**src/rtl/glb_stream_arbiter.sv**
```systemverilog
// rtl/glb_stream_arbiter.sv - round-robin, stream-locked merge of NUM_IN token streams onto one GLB channel
// Optional per-input accepted-token counters are built when GLB_ARB_STATS_EN is defined.
module glb_stream_arbiter #(
   parameter int                NUM_IN     = 2,
   parameter int                DATA_W     = 17,
   parameter int                TX_NUM     = 1,
   parameter logic [DATA_W-1:0] DONE_TOKEN = DATA_W'(17'h10100),
   parameter int                ID_W       = (NUM_IN > 1) ? $clog2(NUM_IN) : 1
) (
   input  logic                 clk,
   input  logic                 rst,
   input  logic                 flush,
   input  logic [NUM_IN*DATA_W-1:0] in_data,
   input  logic [NUM_IN-1:0]    in_valid,
   output logic [NUM_IN-1:0]    in_ready,
   output logic [DATA_W-1:0]    out_data,
   output logic                 out_valid,
   input  logic                 out_ready,
   output logic [ID_W-1:0]      grant_id,
   output logic                 busy,
   output logic                 done,
   output logic [NUM_IN*16-1:0] stat_tokens
);

   localparam int CNT_W = $clog2(TX_NUM + 1);

   typedef enum logic [1:0] {IDLE, LOCK, DRAIN, DONE} state_t;

   state_t              state, state_nxt;
   logic [ID_W-1:0]     rr_ptr;
   logic [NUM_IN-1:0]   finished;
   logic [CNT_W-1:0]    done_cnt [NUM_IN];
   logic [NUM_IN-1:0]   grant_sel;
   logic [NUM_IN-1:0]   eligible;
   logic [2*NUM_IN-1:0] elig_rot;
   logic [DATA_W-1:0]   owner_tok;
   logic                out_free, take, take_done;
   logic                pick_found;
   logic [ID_W-1:0]     pick_id;
   logic [ID_W-1:0]     rr_next;

   always_comb begin
      owner_tok = '0;
      for (int i = 0; i < NUM_IN; i++) begin
         grant_sel[i] = (grant_id == ID_W'(i));
         if (grant_sel[i]) owner_tok = in_data[i*DATA_W +: DATA_W];
      end
   end

   assign out_free  = !out_valid || out_ready;
   assign in_ready  = grant_sel & {NUM_IN{(state == LOCK) && out_free}};
   assign take      = |(in_valid & in_ready);
   assign take_done = take && (owner_tok == DONE_TOKEN);
   assign busy      = (state == LOCK);
   assign done      = (state == DONE);
   assign rr_next   = (grant_id == ID_W'(NUM_IN - 1)) ? '0 : grant_id + 1'b1;

   // Rotate the eligible mask so that bit 0 is rr_ptr; the lowest set bit wins.
   assign eligible = in_valid & ~finished;
   assign elig_rot = {eligible, eligible} >> rr_ptr;

   always_comb begin
      int sum;
      sum        = 0;
      pick_found = 1'b0;
      pick_id    = '0;
      for (int k = NUM_IN - 1; k >= 0; k--) begin
         if (elig_rot[k]) begin
            sum = int'(rr_ptr) + k;
            if (sum >= NUM_IN) sum = sum - NUM_IN;
            pick_found = 1'b1;
            pick_id    = ID_W'(sum);
         end
      end
   end

   always_comb begin
      state_nxt = state;
      case (state)
         IDLE:  if (pick_found) state_nxt = LOCK;
                else if (&finished) state_nxt = DRAIN;
         LOCK:  if (take_done) state_nxt = IDLE;
         DRAIN: if (out_free) state_nxt = DONE;
         DONE:  state_nxt = DONE;
         default: state_nxt = IDLE;
      endcase
   end

   always_ff @(posedge clk or posedge rst) begin
      if (rst) begin
         state     <= IDLE;
         grant_id  <= '0;
         rr_ptr    <= '0;
         finished  <= '0;
         out_data  <= '0;
         out_valid <= 1'b0;
         for (int i = 0; i < NUM_IN; i++) done_cnt[i] <= '0;
      end else if (flush) begin
         state     <= IDLE;
         grant_id  <= '0;
         rr_ptr    <= '0;
         finished  <= '0;
         out_data  <= '0;
         out_valid <= 1'b0;
         for (int i = 0; i < NUM_IN; i++) done_cnt[i] <= '0;
      end else begin
         state <= state_nxt;
         if (state == IDLE && pick_found) grant_id <= pick_id;
         if (take) begin
            out_data  <= owner_tok;
            out_valid <= 1'b1;
         end else if (out_ready) begin
            out_valid <= 1'b0;
         end
         if (take_done) begin
            rr_ptr <= rr_next;
            for (int i = 0; i < NUM_IN; i++) begin
               if (grant_sel[i]) begin
                  done_cnt[i] <= done_cnt[i] + 1'b1;
                  if (done_cnt[i] == CNT_W'(TX_NUM - 1)) finished[i] <= 1'b1;
               end
            end
         end
      end
   end

`ifdef GLB_ARB_STATS_EN
   logic [15:0] stat_cnt [NUM_IN];

   always_ff @(posedge clk or posedge rst) begin
      if (rst) begin
         for (int i = 0; i < NUM_IN; i++) stat_cnt[i] <= '0;
      end else if (flush) begin
         for (int i = 0; i < NUM_IN; i++) stat_cnt[i] <= '0;
      end else begin
         for (int i = 0; i < NUM_IN; i++)
            if (in_valid[i] && in_ready[i] && stat_cnt[i] != 16'hFFFF)
               stat_cnt[i] <= stat_cnt[i] + 16'd1;
      end
   end

   for (genvar g = 0; g < NUM_IN; g++) begin : g_stat
      assign stat_tokens[g*16 +: 16] = stat_cnt[g];
   end
`else
   assign stat_tokens = '0;
`endif

endmodule

```
**config.mk**
```make
export PLATFORM = ihp-sg13g2
export DESIGN_NAME = glb_stream_arbiter
export DESIGN_NICKNAME = d
export VERILOG_FILES = /design/src/rtl/glb_stream_arbiter.sv
export SDC_FILE = /design/constraint.sdc
export NUM_CORES = 1
export LEC_CHECK = 0
export ABC_CLOCK_PERIOD_IN_PS = 1300
export BUFFER_PORTS_ARGS = -buffer_cell sg13g2_buf_2
export CAP_MARGIN = 15
export CORE_AREA = 20 20 99 109
export CTS_CLUSTER_SIZE = 8
export DETAILED_ROUTE_END_ITERATION = 16
export DIE_AREA = 0 0 119 129
export GPL_ROUTABILITY_DRIVEN = 0
export PLACE_DENSITY = 0.74
export SLEW_MARGIN = 20
export SYNTH_ARGS = -nofsm -noshare
export SYNTH_HDL_FRONTEND = slang
export SYNTH_SLANG_ARGS = --single-unit
```
**constraint.sdc**
```tcl
create_clock -name clk -period 1.3 [get_ports clk]
set_clock_uncertainty 0.1 [all_clocks]
set_input_delay 0.39 -clock clk [delete_from_list [all_inputs] [get_ports clk]]
set_output_delay 0.39 -clock clk [all_outputs]
set_load 0.01 [all_outputs]
```
# After elaboration in Yosys (flattened, before gate mapping)
# Cells that the tools add are included.
[word_totals] reg_bits=26 output_inout_bits=55 elab_cells=84
[op_classes] addsub=6 magnitude_cmp=2 n_eq_ne=10 shifts=1 muxes=33 n_bitwise=5 reduce_logical=18
[op_table] op="17-bit two-way mux" count=3
[op_table] op="1-bit two-way mux" count=20
[op_table] op="2-bit two-way mux" count=9
[op_table] op="17-bit equality test, second input constant" count=1
[op_table] op="3-bit AND reduction" count=3
[op_table] op="2-bit one-hot mux with 4 select lines" count=1
[op_table] op="2-bit nonzero test" count=4
[op_table] op="2-bit AND" count=3
[op_table] op="2-bit != test, second input constant" count=3
[op_table] op="2-bit AND reduction" count=3
[op_table] op="2-bit equality test, second input constant" count=2
[op_table] op="4-bit != test, second input constant" count=1
[op_table] op="4-bit by 1-bit >> shifter with 2-bit output" count=1
[op_table] op="1-bit adder, second input constant" count=3
[op_table] op="1-bit logical AND" count=3
[op_table] op="3-bit by 2-bit != test with 1-bit output, second input constant" count=1
[op_table] op="3-bit != test, second input constant" count=1
[op_table] op="3-bit nonzero test" count=1
[op_table] op="1-bit by 1-bit adder with 2-bit output, second input constant" count=1
[op_table] op="2-bit by 1-bit equality test with 1-bit output, second input constant" count=1
[op_table] op="1-bit by 2-bit >= comparator with 1-bit output, second input constant" count=1
[op_table] op="2-bit >= comparator, second input constant" count=1
[op_table] op="2-bit logical NOT" count=1
[op_table] op="2-bit NOT" count=1
[op_table] op="5 further kinds" count=6

# Longest topological paths before layout
# Gate-level depths: netlist of run 1.
[logic_depth] depth_word=10 ltp_mapped=7

# Least setup slack after synthesis of run 1
# OpenSTA, ideal clock, no wires.
[synth_path] kind="input to register" startpoint="input port in_data[20]" endpoint="register rr_ptr" setup_ns=0.126 t_arrival_ns=1.006 slack_ns=0.068 stages=6 n_path_buf=1 cell_sequence="nand2b_1 > or4_1 > a221oi_1 > buf_2 > a21o_2 > a21oi_2"
[synth_between] elab_chain_cells=4
[synth_lines] item="start: declaration" line="13" text="input logic [NUM_IN*DATA_W-1:0] in_data,"
[synth_lines] item="17-bit two-way mux" line="46" text="if (grant_sel[i]) owner_tok = in_data[i*DATA_W +: DATA_W];"
[synth_lines] item="17-bit equality test" line="53" text="assign take_done = take && (owner_tok == DONE_TOKEN);"
[synth_lines] item="1-bit logical AND" line="53"
[synth_lines] item="2-bit nonzero test (no source line)"
[synth_lines] item="end signal: assignment" line="116" text="rr_ptr <= rr_next;"
[synth_lines] item="end: declaration" line="30" text="logic [ID_W-1:0] rr_ptr;"
# Every way passes these cells.
# A chain may end at the register's enable or synchronous reset.

# Final worst setup path of run 1
[layout_path] startpoint="input port out_ready" endpoint="output port in_ready[1]"
[layout_between] elab_chain_cells=3
[layout_lines] item="start: declaration" line="18" text="input logic out_ready,"
[layout_lines] item="1-bit logical OR" line="50" text="assign out_free = !out_valid || out_ready;"
[layout_lines] item="1-bit logical AND" line="51" text="assign in_ready = grant_sel & {NUM_IN{(state == LOCK) && out_free}};"
[layout_lines] item="2-bit AND" line="51"
[layout_lines] item="end: declaration" line="15" text="output logic [NUM_IN-1:0] in_ready,"
# Every way passes these cells.

==> results of run 1 <==
-- final cells by class --
class,instances,share of cell area (%)
clock buffer,5,1.90
clock inverter,2,0.284
inverter,8,1.14
multi-input combinational,126,33.6
sequential,26,33.4
tie,32,6.07
timing repair buffer,103,23.6
-- registers in the layout, indices dropped and copies added (netlist names) --
name,count
out_valid,1
rr_ptr,1
grant_id,1
done_cnt,2
out_data,17
finished,2
state,2
-- report_power, final --
| part | internal [mW] | total [mW] | switching (mW) |
|---|---|---|---|
| registers | 1.14 | 1.15 | 0.0163 |
| clock network | 0.147 | 0.321 | 0.174 |
| logic | 0.140 | 0.290 | 0.150 |
| total | 1.42 | 1.77 | 0.340 |
-- Yosys cell counts (all sizes together), types with 2 or more instances --
| cell type | number | area [um^2] |
|---|---|---|
| nor2 | 39 | 283 |
| nand2 | 4 | 32.7 |
| dfrbpq | 26 | 1270 |
| buf | 42 | 348 |
| nor3 | 20 | 181 |
| or2 | 3 | 27.2 |
| a221oi | 2 | 29.0 |
| inv | 8 | 43.5 |
| a21o | 2 | 27.2 |
| o21ai | 6 | 54.4 |
| nand2b | 8 | 78.0 |
| a21oi | 11 | 111 |
| nor4 | 6 | 65.3 |
| nand3 | 2 | 18.1 |
| mux2 | 16 | 290 |
| nand3b | 2 | 25.4 |
-- routing by layer --
layer	share of wire [%]	GRT usage, %	vias up
Metal3	49	10.9	19
Metal2	50	14.4	665
Metal5	0	0	-
Metal1	-	-	838
Metal4	1.1	0	0
-- worst max-delay path: stages --
cell and delay [ns]:
buf_2 0.05, nand2b_1 0.09, nand2_2 0.07, nor2_1 0.07, buf_2 0.09
-- how the worst max path moves through the flow --
stage / from / to / slack, ns / depth (start not counted)
CTS: grant_id$_DFFE_PP0P_ / in_ready[1] / 0.001 / 4
global route: state[0]$_DFFE_PP0P_ / in_ready[1] / 0.005 / 4
finish: out_ready / in_ready[1] / 0.05 / 5
floorplan: in_data[20] / rr_ptr$_DFFE_PP0P_ / 0.07 / 6
detailed placement: in_data[20] / finished[0]$_DFFE_PP0P_ / -0.08 / 7
global placement: in_data[20] / done_cnt[0]$_DFFE_PP0P_ / -0.08 / 7
-- cell families (layout without fill, tap and decap cells) --
family          Yosys count  count (layout)  synth area share (%)
compound gates           21              21                  7.49
flops                    26              26                  43.1
buf+inv                  50             118                  13.3
other cells               1              32                 0.246
simple gates             89              89                  26.1
mux                      16              16                  9.82
-- what timing repair did --
item | in CTS | in global routing
cloned | 0 | 0
hold buffers | 0 | 0
setup buffers | 1 | 0
pin swaps | 1 | 0
resized for setup | 0 | 3
setup endpoints to repair | 2 | 8
-- per-stage QoR --
step | area [um^2] | setup TNS (ns) | cells
6_report | 3830 | 0 | 302
2_1_floorplan | 3180 | 0 | 234
5_1_grt | 3830 | 0 | 302
4_1_cts | 3820 | 0 | 302
3_5_place_dp | 3730 | -0.384 | 294
3_3_place_gp | 3730 | -0.386 | 294
==> results.toml, run 1 <==
[detailed_routing]
metal3RoutedLength_mm = 3.42
route.detailed.drc = 0
detail_route_metal4_wl_um = 74
drt_iter0_markers = 77
routed_wirelength_mm = 7.01
wire_length_per_cell_after_detailed_routing_um = 23.2
drt-pass1-iter-count = 4
drt-vias-per-instance = 5.04
route.antenna.remaining_nets = 0
wl_metal2_mm = 3.51
route.vias.total = 1522

[clocking]
insertion_delay_to_the_later_sink_of_the_worst_skew_pair_ns = 0.20
cts_root_buf = "buf_4"
clk_transition_reported_paths_ns = 0.05
tritoncts_num_sinks = 26
tritoncts = "built"
clockBufferDepth = 2
numCtsBuffers = 5
cts_max_level = 2

[setup_path]
r2r-end = "finished[1]$_DFFE_PP0P_"
reg2reg_from = "grant_id$_DFFE_PP0P_"
crit_path_arrival_time_ns = 0.76
timing.critical_path.from_type = "primary input"
crit_fanout = 3
worst_setup_path_end_kind = "output pin"
reg2reg_slack_ns = 0.10
r2r.worst_path.cells = 6
req_time_crit_path_ns = 0.81
critical_path_class = "primary input to output pin"

[cells_and_area]
commonest_non_fill_non_tap_cells_in_the_layout = "69 x buf_2, 39 x nor2_1, 32 x tielo, 32 x buf_1, 24 x dfrbpq_1"
final_core_util_pct = 58.5
finalNetCount = 342
syn2layout_area_growth_pct = 29.5
mostFrequentLayoutCell = "buf_2"
layout.area.seq_um2 = 1280
diodes = 0
layout-drive-gt1-share_pct = 27.8
multi_input_gate_area_in_the_final_layout_um2 = 1290
fillers = 383

[sta]
maxSlewViolCount = 0
hold_ws_ns = 0.217
rsz0062_at_grt = "no"
worst_slew_pin_slew_ns = 0.240
timing.final.hold_violations = 0
timing.fmax_mhz = 800
timing.final.setup_violations = 0
slew_headroom_pct = 90.4
final_min_period_over_clock_period_pct = 96.2
drv_fanout = 0
finalCriticalPeriod_ns = 1.25
setup_ws_ns = 0.0496

[synth]
netlist-cell-type-count = 29
post_synth_inst_count = 203
dominantRegCellSynth = "dfrbpq_1"
yosysSeqAreaShare_pct = 43.1
synthesis.area_um2 = 2960
yosys_register_bits = 26
warning_count_from_the_yosys_run = 1
synth.avg_cell_area_um2 = 14.6

[placement]
placement_setup_slack_ns = -0.0754
numPortBuffers = 62
detailed_place_hpwl_mm = 6.02

[floorplan]
design.die.area_um2 = 15400
floorplan.core_area_um2 = 6550
dieHeight_um = 129
std_cell_rows = 22
floorplan.io_pins = 95
initial_utilization_pct = 45.1
die-width_um = 119
n_tap_cell = 0

[min_path]
min_delay_worst_endpoint = "out_data[4]$_DFFE_PP0P_"
hold_start = "out_data[4]$_DFFE_PP0P_"
instance_count_along_the_most_critical_hold_path = 2
worst_hold_path_type = "flop to flop"

[power_and_ir_drop]
powerDensity_nw_per_um2 = 461
leak_pwr_nw = 186
ir_worst_vdd_mv = 2.88
total_power_mw = 1.77

[grt]
first_pass_grt_wire_length_mm = 10.2
first_global_vias = 1655
largest_net_degree_at_the_start_of_global_routing = 9
groute.usage.overall_pct = 6.21
overflow = 0
antenna_found_initial = 0

[outcome]
run_status = "complete, no violations"

[run]
drv_cap = 0
(Power assumes the default switching activity.)
==> run 2, diff against run 1 <==
==> constraint.sdc (replaced) <==
create_clock -name clk -period 1.3 [get_ports clk]
set_clock_uncertainty 0.1 [all_clocks]
set_input_delay 0.065 -clock clk [delete_from_list [all_inputs] [get_ports clk]]
set_output_delay 0.065 -clock clk [all_outputs]
set_load 0.01 [all_outputs]
==> results.toml, run 2 (synthesis gave the netlist of run 1 again) <==
[floorplan]
dieHeight_um = 129
floorplan.io_pins = 95
std_cell_rows = 22
die-width_um = 119
initial_utilization_pct = 45.1
n_tap_cell = 0
floorplan.core_area_um2 = 6550
design.die.area_um2 = 15400

[sta]
slew_headroom_pct = 90.4
timing.final.setup_violations = 0
finalCriticalPeriod_ns = 1.21
final_min_period_over_clock_period_pct = 93.4
fin_setup_tns_ns = 0
timing.final.hold_violations = 0
timing.fmax_mhz = 823
rsz0062_at_grt = "no"
worst_slew_pin_slew_ns = 0.241
drv_fanout = 0
maxSlewViolCount = 0

[power_and_ir_drop]
internal_power_mw = 1.41
share_seq_of_total_power_pct = 66.1
share_comb_of_total_power_pct = 15.8
ir_worst_vdd_mv = 2.65
p_sw_share_pct = 19.1
leak_pwr_nw = 193
netsw_mw = 0.333
powerDensity_nw_per_um2 = 477
total_power_mw = 1.74
power.share.clock_pct = 18.1

[cells_and_area]
fillers = 401
syn2layout_area_growth_pct = 23.8
final_core_util_pct = 55.9
mostFrequentLayoutCell = "buf_2"
largest_register_ff_count = 17
commonest_non_fill_non_tap_cells_in_the_layout = "65 x buf_2, 39 x nor2_1, 32 x tielo, 25 x dfrbpq_1, 20 x nor3_1"
largest_register = "out_data"
finalNetCount = 321
layout-drive-gt1-share_pct = 27.8
diodes = 0

[setup_path]
reg2reg_slack_ns = 0.09
reg2reg_from = "grant_id$_DFFE_PP0P_"
critical_path_cell_by_cell = "buf_1, nor4_1, and3_1, nand3_1, nand2b_1"
req_time_crit_path_ns = 1.27
critical_path_class = "flop to flop"
cpMaxStageDelayCell = "nor4_1"
worst_setup_path_end_kind = "flop"
r2r-end = "done_cnt[1]$_DFFE_PP0P_"
timing.critical_path.from_type = "flop"
crit_fanout = 8
max_stage_delay_ns = 0.25
crit_path_arrival_time_ns = 1.18
r2r.worst_path.cells = 5

[run]
drv_cap = 0

[grt]
antenna_found_initial = 0
largest_net_degree_at_the_start_of_global_routing = 9
first_pass_grt_wire_length_mm = 10.4
groute.usage.overall_pct = 6.30
overflow = 0
first_global_vias = 1565

[detailed_routing]
route.vias.total = 1488
routed_wirelength_mm = 7.16
route.detailed.drc = 0
drt-pass1-iter-count = 4
wire_length_per_cell_after_detailed_routing_um = 25.5
drt_iter0_markers = 78
drt-vias-per-instance = 5.30
route.antenna.remaining_nets = 0

[clocking]
tritoncts = "built"
clk_transition_reported_paths_ns = 0.05
cts_root_buf = "buf_4"
clockBufferDepth = 2
insertion_delay_to_the_later_sink_of_the_worst_skew_pair_ns = 0.19
cts.repair_timing.setup_buffer_count = 0
cts_max_level = 2
tritoncts_num_sinks = 26
numCtsBuffers = 5

[min_path]
hold_start = "out_ready"
worst_hold_path_type = "primary input to flop"
min_delay_worst_endpoint = "out_valid$_DFFE_PP0P_"
instance_count_along_the_most_critical_hold_path = 3

[outcome]
run_status = "complete, no violations"

[placement]
detailed_place_hpwl_mm = 6.10
numPortBuffers = 62
## run 2: cell count changes in the layout (fill, tap and decap cells not counted)
cell	change
nor2b_1	+1
buf_8	-1
nand2_1	-1
dfrbpq_1	+1
nand2_2	+1
dlygate4sd3_1	+1
nor2b_2	-1
dfrbpq_2	-1
buf_1	-17
buf_2	-4
## run 2: worst max-delay path: cells and delay by family, from the launching register on
family | cells | cell delay, ns
buffers and inverters | 1 | 0.13
AND/OR/NAND/NOR | 4 | 0.65
flip-flops | 1 | 0.22
## run 2: final cells by class
type	instances	area [um^2]	share of cell area [%]
Multi-Input combinational cell	126	1290	35.2
Sequential cell	26	1280	34.9
Timing Repair Buffer	82	738	20.2
Tie cell	32	232	6.35
Clock buffer	5	72.6	1.98
Inverter	8	43.5	1.19
Clock inverter	2	10.9	0.297
## run 2: per-stage QoR
stage	worst slack, ns	std cells	area (um^2)	hold slack, ns
2_1_floorplan	0.141	234	3180	0.126
3_3_place_gp	0.0865	273	3550	0.150
3_5_place_dp	0.0569	273	3550	0.151
4_1_cts	0.0380	281	3650	0.0116
5_1_grt	0.00449	281	3660	0.0220
6_report	0.0853	281	3660	0.0118
## run 2: routing by layer
layer,wire length (um),share of wire (%),vias to the layer above,GRT usage (%)
Metal1,-,-,793,-
Metal2,3580,50,671,15.0
Metal3,3440,48,24,10.7
Metal4,139,1.9,0,0
Metal5,0,0,-,0
## run 2: how the worst max path moves through the flow
stage | startpoint | endpoint | slack [ns] | cells past startpoint
after floorplan | grant_id$_DFFE_PP0P_ | rr_ptr$_DFFE_PP0P_ | 0.14 | 7
final | grant_id$_DFFE_PP0P_ | done_cnt[1]$_DFFE_PP0P_ | 0.09 | 5
after CTS | grant_id$_DFFE_PP0P_ | rr_ptr$_DFFE_PP0P_ | 0.04 | 6
after detailed placement | grant_id$_DFFE_PP0P_ | rr_ptr$_DFFE_PP0P_ | 0.06 | 6
after global placement | grant_id$_DFFE_PP0P_ | rr_ptr$_DFFE_PP0P_ | 0.09 | 6
after global routing | grant_id$_DFFE_PP0P_ | finished[1]$_DFFE_PP0P_ | 0.004 | 6
## run 2: power groups by stage
stage	registers (mW)	clock network [mW]	logic, mW
after floorplan	1.17	0	0.164
after global placement	1.17	0	0.265
after detailed placement	1.17	0	0.269
after CTS	1.15	0.325	0.272
after global routing	1.15	0.350	0.304
final	1.15	0.316	0.276
## run 2: what timing repair did
| item | in CTS | in global routing |
|---|---|---|
| hold buffers | 1 | 0 |
| hold endpoints to repair | 1 | 0 |
| setup endpoints to repair | 0 | 5 |
| gates resized for setup | 0 | 4 |
==> run 3, diff against run 2 <==
ABC_AREA = 1   (was default)
CORE_AREA = 20 20 103 114   (was 20 20 99 109)
DIE_AREA = 0 0 123 134   (was 0 0 119 129)
PLACE_DENSITY = 0.72   (was 0.74)
==> results.toml, run 3 <==
[outcome]
run_status = "finished with violations"
failed_checks = "negative setup slack"

[detailed_routing]
drt_iter0_markers = 46
route.vias.total = 1695
route.detailed.drc = 0
drt-vias-per-instance = 4.68
route.antenna.remaining_nets = 0
wire_length_per_cell_after_detailed_routing_um = 20.5
drt-pass1-iter-count = 4
routed_wirelength_mm = 7.43

[synth]
synthesis.area_um2 = 3280
synth_largest_area_cell = "dfrbpq_1"
synth_top_area_share_pct = 38.8
synth.cells.most_frequent = "71 x nand2_1, 38 x inv_1, 33 x buf_1"
post_synth_inst_count = 259
warning_count_from_the_yosys_run = 1
netlist-cell-type-count = 25
synth.avg_cell_area_um2 = 12.7
yosys_register_bits = 26
dominantRegCellSynth = "dfrbpq_1"
post-synth-top-count-cell = "nand2_1"
synth_area_leaders = "dfrbpq_1 39%, nand2_1 16%, buf_1 7.3%, inv_1 6.3%, o21ai_1 6.1%"
yosysSeqAreaShare_pct = 38.8

[sta]
timing.final.setup_violations = 5
final_min_period_over_clock_period_pct = 105
maxSlewViolCount = 0
drv_fanout = 0
rsz0062_at_grt = "yes"
timing.fmax_mhz = 734
worst_slew_pin_slew_ns = 0.225
finalCriticalPeriod_ns = 1.36
timing.final.hold_violations = 0
setup_ws_ns = -0.0622
slew_headroom_pct = 91.0
fin_setup_tns_ns = -0.141

[cells_and_area]
largest_register_ff_count = 17
syn2layout_area_growth_pct = 30.0
fin_cells = 362
final_core_util_pct = 56.9
layout-drive-gt1-share_pct = 31.8
finalNetCount = 402
commonest_non_fill_non_tap_cells_in_the_layout = "65 x nand2_1, 62 x buf_2, 40 x inv_1, 32 x tielo, 31 x buf_1"
diodes = 0
fillers = 455
largest_register = "out_data"
mostFrequentLayoutCell = "nand2_1"
final_design_area_no_fill_um2 = 4260

[setup_path]
critical_path_class = "flop to flop"
reg2reg_slack_ns = -0.06
timing.critical_path.from_type = "flop"
crit_path_arrival_time_ns = 1.34
crit_fanout = 7
worst_setup_path_end_kind = "flop"
req_time_crit_path_ns = 1.28

[grt]
overflow = 0
groute.usage.overall_pct = 6.16
largest_net_degree_at_the_start_of_global_routing = 9
first_pass_grt_wire_length_mm = 11.2
antenna_found_initial = 0
first_global_vias = 1742

[placement]
dpl_cell_area_um2 = 3950
dpl.cell_count = 347
numPortBuffers = 62
detailed_place_hpwl_mm = 6.23

[power_and_ir_drop]
ir_worst_vdd_mv = 6.95
powerDensity_nw_per_um2 = 463
total_power_mw = 1.97
leak_pwr_nw = 222

[run]
drv_cap = 0

[floorplan]
die-width_um = 123
n_tap_cell = 0
dieHeight_um = 134
floorplan.core_area_um2 = 7490
design.die.area_um2 = 16500
floorplan.io_pins = 95
std_cell_rows = 24
initial_utilization_pct = 43.8

[clocking]
clk_transition_reported_paths_ns = 0.05
tritoncts_num_sinks = 26
cts_root_buf = "buf_4"
cts_max_level = 2
clockBufferDepth = 2
tritoncts = "built"
numCtsBuffers = 5
insertion_delay_to_the_later_sink_of_the_worst_skew_pair_ns = 0.19

[min_path]
worst_hold_path_type = "primary input to flop"
## run 3: cell count changes after synthesis, sizes merged, moves of 3 or more
cell / before / now
a21oi: 11 / 2
buf: 42 / 39
inv: 8 / 40
mux2: 16 / 0
nand2: 4 / 85
nand3: 2 / 5
nor2: 39 / 21
nor2b: 1 / 4
nor3: 20 / 2
nor4: 6 / 0
o21ai: 6 / 22
## run 3: area by class of cell
class	count	area [um^2]	area share, %
clock inverter	2	10.9	0.255
tie	32	232	5.45
inverter	40	252	5.91
timing repair buffer	104	1090	25.5
clock buffer	5	72.6	1.70
multi-input combinational	153	1330	31.3
sequential	26	1280	29.9
## run 3: per-layer routing
metal / GRT usage, % / routed length, um / vias up
Metal2: 15.5 / 3930 / 716
Metal1: - / - / 943
Metal3: 9.92 / 3330 / 36
Metal4: 0 / 171 / 0
Metal5: 0 / 0 / -
## run 3: what timing repair did
item | CTS | global route
endpoints found under the setup margin | 2 | 21
setup buffers | 0 | 7
gates cloned | 0 | 0
pin swaps | 2 | 13
endpoints found under the hold margin | 4 | 0
hold buffers | 1 | 0
gates resized for setup | 3 | 18
## run 3: worst paths after layout
kind,cells past startpoint,to,from
max in group asynchronous,3,out_data[2]$_DFFE_PP0P_,rst
min in group asynchronous,2,state[1]$_DFFE_PP0P_,rst
worst max register to register,12,finished[0]$_DFFE_PP0P_,grant_id$_DFFE_PP0P_
worst max-delay path,12,finished[0]$_DFFE_PP0P_,grant_id$_DFFE_PP0P_
worst min register to register,2,out_data[0]$_DFFE_PP0P_,out_data[0]$_DFFE_PP0P_
worst min-delay path,5,out_data[9]$_DFFE_PP0P_,in_data[9]
## run 3: metrics by stage
stage / hold slack [ns] / worst slack, ns
floorplan: 0.139 / 0.0603
global placement: 0.169 / -0.00624
detailed placement: 0.165 / -0.0337
CTS: 0.0189 / 0.00204
global route: 0.0328 / -0.132
finish: 0.0349 / -0.0622
## run 3: cell families after synthesis
family                 after synthesis  share of synthesized area (%)
flip-flops                          26                           38.8
other                                1                          0.221
buffers and inverters               79                           21.3
AO/OA/AOI/OAI                       26                           7.30
AND/OR/NAND/NOR                    127                           32.4
## run 3: worst max-delay path, stage by stage (launching register included)
cell      delay, ns
dfrbpq_2       0.20
buf_8          0.10
inv_16         0.04
buf_16         0.07
nand2_2        0.03
nand2_2        0.07
nor2_2         0.06
nand3_1        0.15
nand2b_1       0.13
nor2_2         0.08
nand2b_2       0.06
or2_1          0.13
nand2_1        0.04
## run 3: where the power goes
part / internal [mW] / switching (mW)
clock network: 0.147 / 0.167
logic: 0.237 / 0.253
registers: 1.15 / 0.0186
